[src/rtl/paddle_position_ctrl.sv]
// Paddle position register: advances the paddle once per frame from the movement
// requests, with a hold-to-accelerate step size and clamping to the playfield.
module paddle_position_ctrl #(
    parameter int unsigned TOP         = 165,
    parameter int unsigned BOTTOM      = 434,
    parameter int unsigned HEIGHT      = 60,
    parameter int unsigned MIN_STEP    = 2,
    parameter int unsigned MAX_STEP    = 5,
    parameter int unsigned RAMP_FRAMES = 8
) (
    input  logic        clk,
    input  logic        rst,
    input  logic        frame_tick,
    input  logic        move_up,
    input  logic        move_down,
    input  logic        center_req,
    output logic [10:0] P_upper_limit,
    output logic [10:0] P_down_limit,
    output logic [2:0]  step
);

    localparam int unsigned CNT_W = (RAMP_FRAMES > 1) ? $clog2(RAMP_FRAMES) : 1;

    localparam logic [10:0]      TOP_W    = 11'(TOP);
    localparam logic [10:0]      BOTTOM_W = 11'(BOTTOM);
    localparam logic [10:0]      HEIGHT_W = 11'(HEIGHT);
    localparam logic [10:0]      CENTER_W = 11'((TOP + BOTTOM - HEIGHT) / 2);
    localparam logic [2:0]       MIN_W    = 3'(MIN_STEP);
    localparam logic [2:0]       MAX_W    = 3'(MAX_STEP);
    localparam logic [CNT_W-1:0] CNT_LAST = CNT_W'(RAMP_FRAMES - 1);

    typedef enum logic [1:0] {
        IDLE = 2'd0,
        UP   = 2'd1,
        DOWN = 2'd2
    } dir_t;

    dir_t             state_q, state_d;
    logic [10:0]      upper_q, upper_d;
    logic [10:0]      lower_q, lower_d;
    logic [2:0]       step_q,  step_d;
    logic [CNT_W-1:0] cnt_q,   cnt_d;

    dir_t             move_dir;
    logic [2:0]       cur_step;
    logic [CNT_W-1:0] cur_cnt;
    logic [10:0]      cur_step_w;

    always_comb begin
        state_d    = state_q;
        upper_d    = upper_q;
        step_d     = step_q;
        cnt_d      = cnt_q;
        move_dir   = move_up ? UP : DOWN;
        cur_step   = (state_q == move_dir) ? step_q : MIN_W;
        cur_cnt    = (state_q == move_dir) ? cnt_q  : '0;
        cur_step_w = {8'd0, cur_step};

        if (frame_tick) begin
            if (center_req) begin
                upper_d = CENTER_W;
                state_d = IDLE;
                step_d  = MIN_W;
                cnt_d   = '0;
            end else if (move_up ^ move_down) begin
                state_d = move_dir;
                // A direction change restarts from MIN_STEP; clamped moves still ramp
                if (move_up) begin
                    upper_d = ((upper_q - TOP_W) < cur_step_w) ? TOP_W : (upper_q - cur_step_w);
                end else begin
                    upper_d = ((BOTTOM_W - lower_q) < cur_step_w) ? (BOTTOM_W - HEIGHT_W)
                                                                  : (upper_q + cur_step_w);
                end
                if (cur_cnt == CNT_LAST) begin
                    cnt_d  = '0;
                    step_d = (cur_step < MAX_W) ? (cur_step + 3'd1) : MAX_W;
                end else begin
                    cnt_d  = cur_cnt + CNT_W'(1);
                    step_d = cur_step;
                end
            end else begin
                state_d = IDLE;
                step_d  = MIN_W;
                cnt_d   = '0;
            end
        end

        lower_d = upper_d + HEIGHT_W;
    end

    always_ff @(posedge clk or negedge rst) begin
        if (!rst) begin
            state_q <= IDLE;
            upper_q <= CENTER_W;
            lower_q <= CENTER_W + HEIGHT_W;
            step_q  <= MIN_W;
            cnt_q   <= '0;
        end else begin
            state_q <= state_d;
            upper_q <= upper_d;
            lower_q <= lower_d;
            step_q  <= step_d;
            cnt_q   <= cnt_d;
        end
    end

    assign P_upper_limit = upper_q;
    assign P_down_limit  = lower_q;
    assign step          = step_q;

endmodule

[config.mk]
export PLATFORM = ihp-sg13g2
export DESIGN_NAME = paddle_position_ctrl
export DESIGN_NICKNAME = d
export VERILOG_FILES = /design/src/rtl/paddle_position_ctrl.sv
export SDC_FILE = /design/constraint.sdc
export NUM_CORES = 1
export LEC_CHECK = 0
export CELL_PAD_IN_SITES_DETAIL_PLACEMENT = 0
export CELL_PAD_IN_SITES_GLOBAL_PLACEMENT = 1
export CORE_UTILIZATION = 49
export DETAILED_ROUTE_END_ITERATION = 7
export DONT_BUFFER_PORTS = 1
export PLACE_DENSITY = 0.93
export RECOVER_POWER = 25
export SYNTH_ARGS = -nofsm -noshare
export SYNTH_HDL_FRONTEND = slang
export SYNTH_SLANG_ARGS = --single-unit
[constraint.sdc]
create_clock -name clk -period 2.6 [get_ports clk]
set_input_delay 0.26 -clock clk [delete_from_list [all_inputs] [get_ports clk]]
set_output_delay 0.26 -clock clk [all_outputs]
set_load 0.01 [all_outputs]
==> results of run 1 <==
-- flip-flops by register name (all words and copies together), names as in the netlist --
name	flops
P_upper_limit	9
state_q	2
step	3
cnt_q	3
P_down_limit	11
-- per-stage QoR --
stage	utilization	power [mW]	instance area, sq um	setup slack, ns	hold WS (ns)
floorplan	-	0.849	4180	0.694	0.289
global placement	0.500	0.899	4150	0.330	0.310
detailed placement	0.500	0.900	4150	0.283	0.309
CTS	0.508	1.06	4230	0.259	0.163
global route	0.508	1.11	4230	0.0135	0.154
finish	0.508	1.05	4230	0.229	0.160
-- worst min-delay path by stage --
| stage | to | startpoint | slack (ns) | cells past startpoint |
|---|---|---|---|---|
| after floorplan | cnt_q[2]$_DFFE_PN0P_ | cnt_q[2]$_DFFE_PN0P_ | 0.29 | 2 |
| after global placement | cnt_q[2]$_DFFE_PN0P_ | cnt_q[2]$_DFFE_PN0P_ | 0.31 | 2 |
| after detailed placement | cnt_q[2]$_DFFE_PN0P_ | cnt_q[2]$_DFFE_PN0P_ | 0.31 | 2 |
| after CTS | P_down_limit[6]$_DFF_PN1_ | rst | 0.16 | 0 |
| after global routing | P_down_limit[10]$_DFF_PN0_ | rst | 0.15 | 0 |
| final | P_down_limit[10]$_DFF_PN0_ | rst | 0.16 | 0 |
-- layout make-up --
| cell class | instances | area [sq um] |
|---|---|---|
| fill | 498 | 4090 |
| clock buffer | 5 | 72.6 |
| sequential | 28 | 1370 |
| timing repair buffer | 15 | 109 |
| multi-input combinational | 256 | 2550 |
| inverter | 23 | 125 |
-- where the power goes --
group          internal, mW  total, mW  switching [mW]
clock network        0.0713      0.161          0.0893
logic                0.0728      0.202           0.129
registers             0.646      0.690          0.0438
-- placed cells by master, fill, tap and decap left out, drive strengths merged --
master / Yosys / routed
a21o: 12 / 12
a21oi: 25 / 25
a221oi: 11 / 11
a22oi: 5 / 5
and2: 8 / 8
and3: 6 / 6
and4: 1 / 1
buf: 14 / 20
dfrbpq: 28 / 28
inv: 23 / 23
mux2: 2 / 2
nand2: 30 / 30
nand2b: 12 / 12
nand3: 9 / 9
nand3b: 2 / 2
nand4: 12 / 12
nor2: 26 / 26
nor2b: 12 / 12
nor3: 15 / 15
nor4: 5 / 5
o21ai: 37 / 37
or2: 4 / 4
or3: 3 / 3
or4: 1 / 1
xnor2: 12 / 12
xor2: 6 / 6
-- worst max-delay path: cells and delay by family (launching register included) --
| family | cells | cell delay, ns |
|---|---|---|
| buffers and inverters | 2 | 0.32 |
| flip-flops | 1 | 0.24 |
| XOR/XNOR | 1 | 0.11 |
| AO/OA/AOI/OAI | 4 | 0.62 |
| AND/OR/NAND/NOR | 5 | 0.96 |
-- metal layers --
layer	wire length (um)	global-route usage
Metal3	4060	0.125
Metal4	568	0.00118
Metal2	4230	0.193
Metal5	26	0
-- cell families (layout without fill, tap and decap cells) --
logic type / after synthesis / after routing / share of synthesized area
XOR/XNOR: 18 / 18 / 0.0624
AND/OR/NAND/NOR: 146 / 146 / 0.316
multiplexers: 2 / 2 / 0.00867
AO/OA/AOI/OAI: 90 / 90 / 0.222
buffers and inverters: 37 / 43 / 0.0629
flip-flops: 28 / 28 / 0.328
==> metrics.txt, run 1 <==
startpoint types flop; slew margin rel. 0.837; CTS tree done; Die Area 0.0162 sq mm; chip width 127 um; Seq cells post-synth 28; Routed Antenna Nets 0; DRT Pass-1 Iters 4; reg2reg start state_q[0]$_DFFE_PN0P_; Clk pin slew, worst setup/hold paths 0.05 ns; largest cells by area after synthesis dfrbpq_1 (33%), o21ai_1 (8.0%), a21oi_1 (5.4%); max-fanout violation count 0; most common cell in the netlist o21ai_1; DRC errors left 0; worst path required time 2.66 ns; layout cell share with drive strength beyond 1 0.0275; vias in the first global route 2263; Seq/Total Area, Yosys 0.328; Cell Rows 24; placed cell count 322; fmax 0.422 GHz; Layout Cells excl Fill 327; CTS Hold Buffers Added 0; total wire length 8.89 mm; Bufs on Longest Clock Path 2; Static Leakage 269 nW; Clock Sinks 28; largest net degree at the start of global routing 29; CP Cell Sequence buf_1 > and2_1 > a22oi_1 > buf_1 > nor2_1 > a221oi_1 > nor4_1 > o21ai_1 > a221oi_1 > nand4_1 > nand3_1 > xnor2_1; Vias/cell 7.19; Final Hold Vio Count 0; I/O Buffers 0; global-route wire length before repair 14.2 mm; RSZ-0062 raised after global routing no; Synth Cell Area 0.00418 sq mm; Die Height 127 um; final period utilization 0.912; Starting DRT DRC Count 155; critical path launch point state_q[0]$_DFFE_PN0P_; Post-synth top cells o21ai_1 (37), nand2_1 (30), dfrbpq_1 (28), nor2_1 (26), a21oi_1 (25); Initial Util 0.503; Tmin final 2.37 ns; power density over the cells 249 mW/mm^2; max incr delay on CP 0.36 ns; Post-CTS Setup Repair Bufs 0; setup_tns 0 ns; All-Layer GR Usage 0.0779; Final Max Tran Viols 0; P&R area growth vs syn 1.04%; crit path to P_down_limit[9]$_DFF_PN0_; Root Driver buf_4; Worst Path Max Fanout 8; TritonCTS buffer count 5; Final Wtd Congestion 0.487; cts repair resizes 0; total grt overflow 0; Syn Inst Count 321; core footprint 0.00832 sq mm; initial antenna violation count 0; tap cells 0; ANT cells 0; critical path type reg -> reg; Syn Nets 327; Max-Cap Viols 0; clk_skew 0.00623 ns; Reg2Reg Depth 12; Post-synth top flop dfrbpq_1; Avg Inst Size Synth 13.0 sq um; detailed placement HPWL 7.01 mm; worst r2r dst P_down_limit[9]$_DFF_PN0_; Synth top area share 0.328; slowest library cell on the worst path nand4_1; vias 2352; Hold Path Class in -> async; CP Data Arrival Time 2.44 ns; cell taking the most area after synthesis dfrbpq_1; Worst Tran Pin Value 0.409 ns; YS warnings 1; IO Count 31; flop2flop setup slack 0.23 ns; crit path capture type flop; Unique masters post-synth 31; Avg WL per Cell 27.2 um; # nets final 335; run status finished clean; endpoints failing setup 0; Skew-Pair Late Insertion Delay 0.20 ns; Peak VDD IR 3110 uV; htree depth 2
(Power assumes the default switching activity.)
==> inputs of run 2 (changes only) <==
--- a/config.mk
+++ b/config.mk
@@ -10,7 +10,7 @@
 export CORE_UTILIZATION = 49
 export DETAILED_ROUTE_END_ITERATION = 7
 export DONT_BUFFER_PORTS = 1
-export PLACE_DENSITY = 0.93
+export PLACE_DENSITY = 0.92
 export RECOVER_POWER = 25
 export SYNTH_ARGS = -nofsm -noshare
 export SYNTH_HDL_FRONTEND = slang
==> metrics.txt, run 2 (synthesis results as in run 1) <==
final period utilization 0.887; Bufs on Longest Clock Path 2; IO Count 31; vias 2364; Post-CTS Setup Repair Bufs 0; cts repair resizes 0; Avg WL per Cell 27.8 um; Final Hold Vio Count 0; reg2reg start state_q[0]$_DFFE_PN0P_; commonest non-fill, non-tap cell in the layout o21ai_1; Final Max Tran Viols 0; ANT cells 0; CP Cell Sequence buf_1 > and2_1 > a22oi_1 > buf_1 > o21ai_1 > o21ai_1 > o21ai_1 > o21ai_1 > nor2b_1 > nand4_1 > buf_4 > nand4_1 > xnor2_1; fmax 0.434 GHz; Sequential Power Share 0.653; FF/Latch Area 0.00137 sq mm; cell-internal power 0.791 mW; Metal4 wire len 541 um; run status finished clean; WL Metal3 4.18 mm; max FFs per register 11; hold slack 0.154 ns; worst path required time 2.66 ns; endpoints failing setup 0; total wire length 9.10 mm; Die Area 0.0162 sq mm; Final Wtd Congestion 0.513; total grt overflow 0; Clock Sinks 28; setup_tns 0 ns; flop2flop setup slack 0.29 ns; TritonCTS buffer count 5; slew margin rel. 0.862; detailed placement HPWL 7.05 mm; I/O Buffers 0; CTS Hold Buffers Added 0; chip width 127 um; All-Layer GR Usage 0.0792; P&R area growth vs syn 1.21%; max incr delay on CP 0.29 ns; tap cells 0; Sw Ratio 0.252; CP Buf/Inv Count 3; CTS tree done; htree depth 2; startpoint types flop; initial antenna violation count 0; leading cell types in the layout, fill and taps excluded o21ai_1 (37), nand2_1 (30), dfrbpq_1 (28), nor2_1 (26), a21oi_1 (25); Skew-Pair Late Insertion Delay 0.20 ns; Multi-input gate area 0.00255 sq mm; Layout Cells excl Fill 327; Die Height 127 um; Crit path top cell by count o21ai_1; Cell Rows 24; Reg2Reg Depth 13; Layout Utilization 0.509; Initial Util 0.503; layout cell share with drive strength beyond 1 0.0306; Routed Antenna Nets 0; DRC errors left 0; Starting DRT DRC Count 147; slowest library cell on the worst path o21ai_1; WL Metal2 4.38 mm; fillers 501; P_sw 0.267 mW; Tmin final 2.31 ns; Clk pin slew, worst setup/hold paths 0.06 ns; placed cell count 320; CP Data Arrival Time 2.37 ns; largest net degree at the start of global routing 29; Vias/cell 7.23; # nets final 335; Root Driver buf_4; DRT Pass-1 Iters 4; critical path type reg -> reg; global-route wire length before repair 14.7 mm; Hold Path Class in -> async; Worst Path Max Fanout 8; clock share of power 0.155; Worst Tran Pin Value 0.345 ns; worst r2r dst P_down_limit[10]$_DFF_PN0_; vias in the first global route 2274; power density over the cells 250 mW/mm^2; Largest delay share family, worst path compound AO/OA/AOI/OAI gates; max-fanout violation count 0; Max-Cap Viols 0; Static Leakage 266 nW; Logic pwr share 0.192; Peak VDD IR 5120 uV; crit path capture type flop; clk_skew 0.00998 ns; RSZ-0062 raised after global routing no; core footprint 0.00832 sq mm
-- run 2: cell type report --
class	count	share of cell area
Inverter	23	0.0296
Sequential cell	28	0.324
Multi-Input combinational cell	256	0.602
Clock buffer	5	0.0171
Timing Repair Buffer	15	0.0274
-- run 2: power by group through the flow --
stage / clock network [mW] / logic [mW] / registers [mW]
after floorplan: 0 / 0.169 / 0.680
after global placement: 0 / 0.198 / 0.700
after detailed placement: 0 / 0.198 / 0.701
after CTS: 0.167 / 0.200 / 0.692
after global routing: 0.181 / 0.227 / 0.698
final: 0.165 / 0.203 / 0.691
-- run 2: how the worst max path moves through the flow --
| stage | startpoint | endpoint | slack (ns) | cells past startpoint |
|---|---|---|---|---|
| final | state_q[0]$_DFFE_PN0P_ | P_down_limit[10]$_DFF_PN0_ | 0.29 | 13 |
| after detailed placement | step[2]$_DFFE_PN0P_ | P_down_limit[10]$_DFF_PN0_ | 0.14 | 11 |
| after CTS | step[2]$_DFFE_PN0P_ | P_down_limit[10]$_DFF_PN0_ | 0.12 | 11 |
| after global placement | step[2]$_DFFE_PN0P_ | P_down_limit[10]$_DFF_PN0_ | 0.25 | 11 |
| after global routing | step[2]$_DFFE_PN0P_ | P_down_limit[10]$_DFF_PN0_ | 0.1 | 12 |
| after floorplan | move_up | P_down_limit[10]$_DFF_PN0_ | 0.69 | 10 |
-- run 2: per-stage QoR --
step / worst slack (ns) / power [mW] / cell area, sq um
after detailed placement: 0.138 / 0.900 / 4140
after global routing: 0.0979 / 1.11 / 4230
after global placement: 0.248 / 0.898 / 4140
after floorplan: 0.694 / 0.849 / 4180
final: 0.295 / 1.06 / 4230
after CTS: 0.116 / 1.06 / 4210
-- run 2: per-layer routing --
layer | share of wire | GRT usage
Metal3 | 0.46 | 0.126
Metal5 | 0.00022 | 0
Metal4 | 0.059 | 0.000296
Metal2 | 0.48 | 0.199
==> inputs of run 3 (changes only) <==
--- a/config.mk
+++ b/config.mk
@@ -10,7 +10,7 @@
 export CORE_UTILIZATION = 49
 export DETAILED_ROUTE_END_ITERATION = 7
 export DONT_BUFFER_PORTS = 1
-export PLACE_DENSITY = 0.92
+export PLACE_DENSITY = 0.86
 export RECOVER_POWER = 25
 export SYNTH_ARGS = -nofsm -noshare
 export SYNTH_HDL_FRONTEND = slang
==> metrics.txt, run 3 (synthesis results as in run 1) <==
total wire length 9.09 mm; Hold Path Class in -> async; Root Driver buf_4; endpoints failing setup 0; worst path required time 2.66 ns; Die Height 127 um; Worst Tran Pin Value 0.449 ns; Starting DRT DRC Count 166; Final Cell Area 0.00424 sq mm; DRT Pass-1 Iters 4; CP Data Arrival Time 2.41 ns; crit path capture type flop; detailed placement HPWL 7.01 mm; layout cell share with drive strength beyond 1 0.0305; TritonCTS buffer count 5; Multi-input gate area 0.00255 sq mm; vias 2320; max-fanout violation count 0; Final Wtd Congestion 0.498; leading cell types in the layout, fill and taps excluded o21ai_1 (37), nand2_1 (30), dfrbpq_1 (28), nor2_1 (26), a21oi_1 (25); IO Count 31; Metal4 wire len 391 um; Die Area 0.0162 sq mm; Static Leakage 260 nW; Final Max Tran Viols 0; Avg WL per Cell 27.7 um; Max-Cap Viols 0; All-Layer GR Usage 0.0786; fillers 529; DRC errors left 0; Clock Sinks 28; Routed Antenna Nets 0; Tmin final 2.35 ns; max FFs per register 11; global-route wire length before repair 14.4 mm; Skew-Pair Late Insertion Delay 0.20 ns; Initial Util 0.503; critical path type reg -> reg; ANT cells 0; commonest non-fill, non-tap cell in the layout o21ai_1; Peak VDD IR 3660 uV; initial antenna violation count 0; run status finished clean; FF/Latch Area 0.00137 sq mm; CTS Hold Buffers Added 0; Vias/cell 7.07; Cell Rows 24; Final Hold Vio Count 0; largest net degree at the start of global routing 29; slew margin rel. 0.821; WL Metal3 4.20 mm; core footprint 0.00832 sq mm; tap cells 0; Worst Path Max Fanout 7; CTS tree done; total grt overflow 0; P&R area growth vs syn 1.39%; htree depth 2; # nets final 336; WL Metal2 4.50 mm; power density over the cells 249 mW/mm^2; I/O Buffers 0; RSZ-0062 raised after global routing no; final period utilization 0.905; startpoint types flop; Bufs on Longest Clock Path 2; fmax 0.425 GHz; chip width 127 um; placed cell area 0.00415 sq mm; clk_skew 0.00620 ns; vias in the first global route 2221; Clk pin slew, worst setup/hold paths 0.05 ns; setup_tns 0 ns
run 3: final cells by class:
cell class              instances  area share
flip-flops and latches         28       0.323
inverters                      23      0.0295
repair buffers                 16      0.0291
multi-input cells             256       0.601
clock buffers                   5      0.0171
run 3: metal layers:
layer   part of all wire  vias to the layer above  GRT usage
Metal5                 0                        -          0
Metal4             0.043                        0          0
Metal3              0.46                       68      0.126
Metal2              0.50                     1085      0.197
Metal1                 -                     1167          -
run 3: repair_timing:
| action | CTS | global route |
|---|---|---|
| setup buffers | 0 | 2 |
| gates resized for setup | 0 | 0 |
| setup endpoints to repair | 0 | 5 |
run 3: worst paths after layout:
check	from	cells past startpoint	endpoint	slack, ns
max	state_q[0]$_DFFE_PN0P_	13	P_down_limit[9]$_DFF_PN0_	0.25
min	rst	0	P_upper_limit[6]$_DFF_PN0_	0.16
max reg2reg	state_q[0]$_DFFE_PN0P_	13	P_down_limit[9]$_DFF_PN0_	0.25
min reg2reg	cnt_q[2]$_DFFE_PN0P_	2	cnt_q[2]$_DFFE_PN0P_	0.33
max in group asynchronous	rst	0	cnt_q[0]$_DFFE_PN0P_	2.41
min in group clk	frame_tick	3	cnt_q[1]$_DFFE_PN0P_	0.22
run 3: metrics by stage:
| step | util | hold WS [ns] | std cells | total power [mW] | worst slack, ns |
|---|---|---|---|---|---|
| 6_report | 0.510 | 0.159 | 328 | 1.06 | 0.248 |
| 4_1_cts | 0.507 | 0.163 | 326 | 1.06 | 0.126 |
| 3_5_place_dp | 0.499 | 0.312 | 321 | 0.901 | 0.157 |
| 3_3_place_gp | 0.499 | 0.311 | 321 | 0.900 | 0.258 |
| 5_1_grt | 0.510 | 0.152 | 328 | 1.11 | 0.0720 |
| 2_1_floorplan | - | 0.289 | 321 | 0.849 | 0.694 |
run 3: critical path: stages, from the launching register on:
cell      delay (ns)
dfrbpq_1        0.22
buf_1           0.13
and2_1          0.11
a22oi_1         0.25
buf_1           0.22
a21oi_1         0.10
o21ai_1         0.25
or2_1           0.17
o21ai_1         0.06
a221oi_1        0.25
nand4_1         0.18
buf_4           0.12
nand3_1         0.05
xnor2_1         0.10
run 3: where the power goes:
part | switching, mW | internal [mW]
Combinational | 0.132 | 0.0742
Clock | 0.0911 | 0.0713
Sequential | 0.0436 | 0.646
Total | 0.266 | 0.792
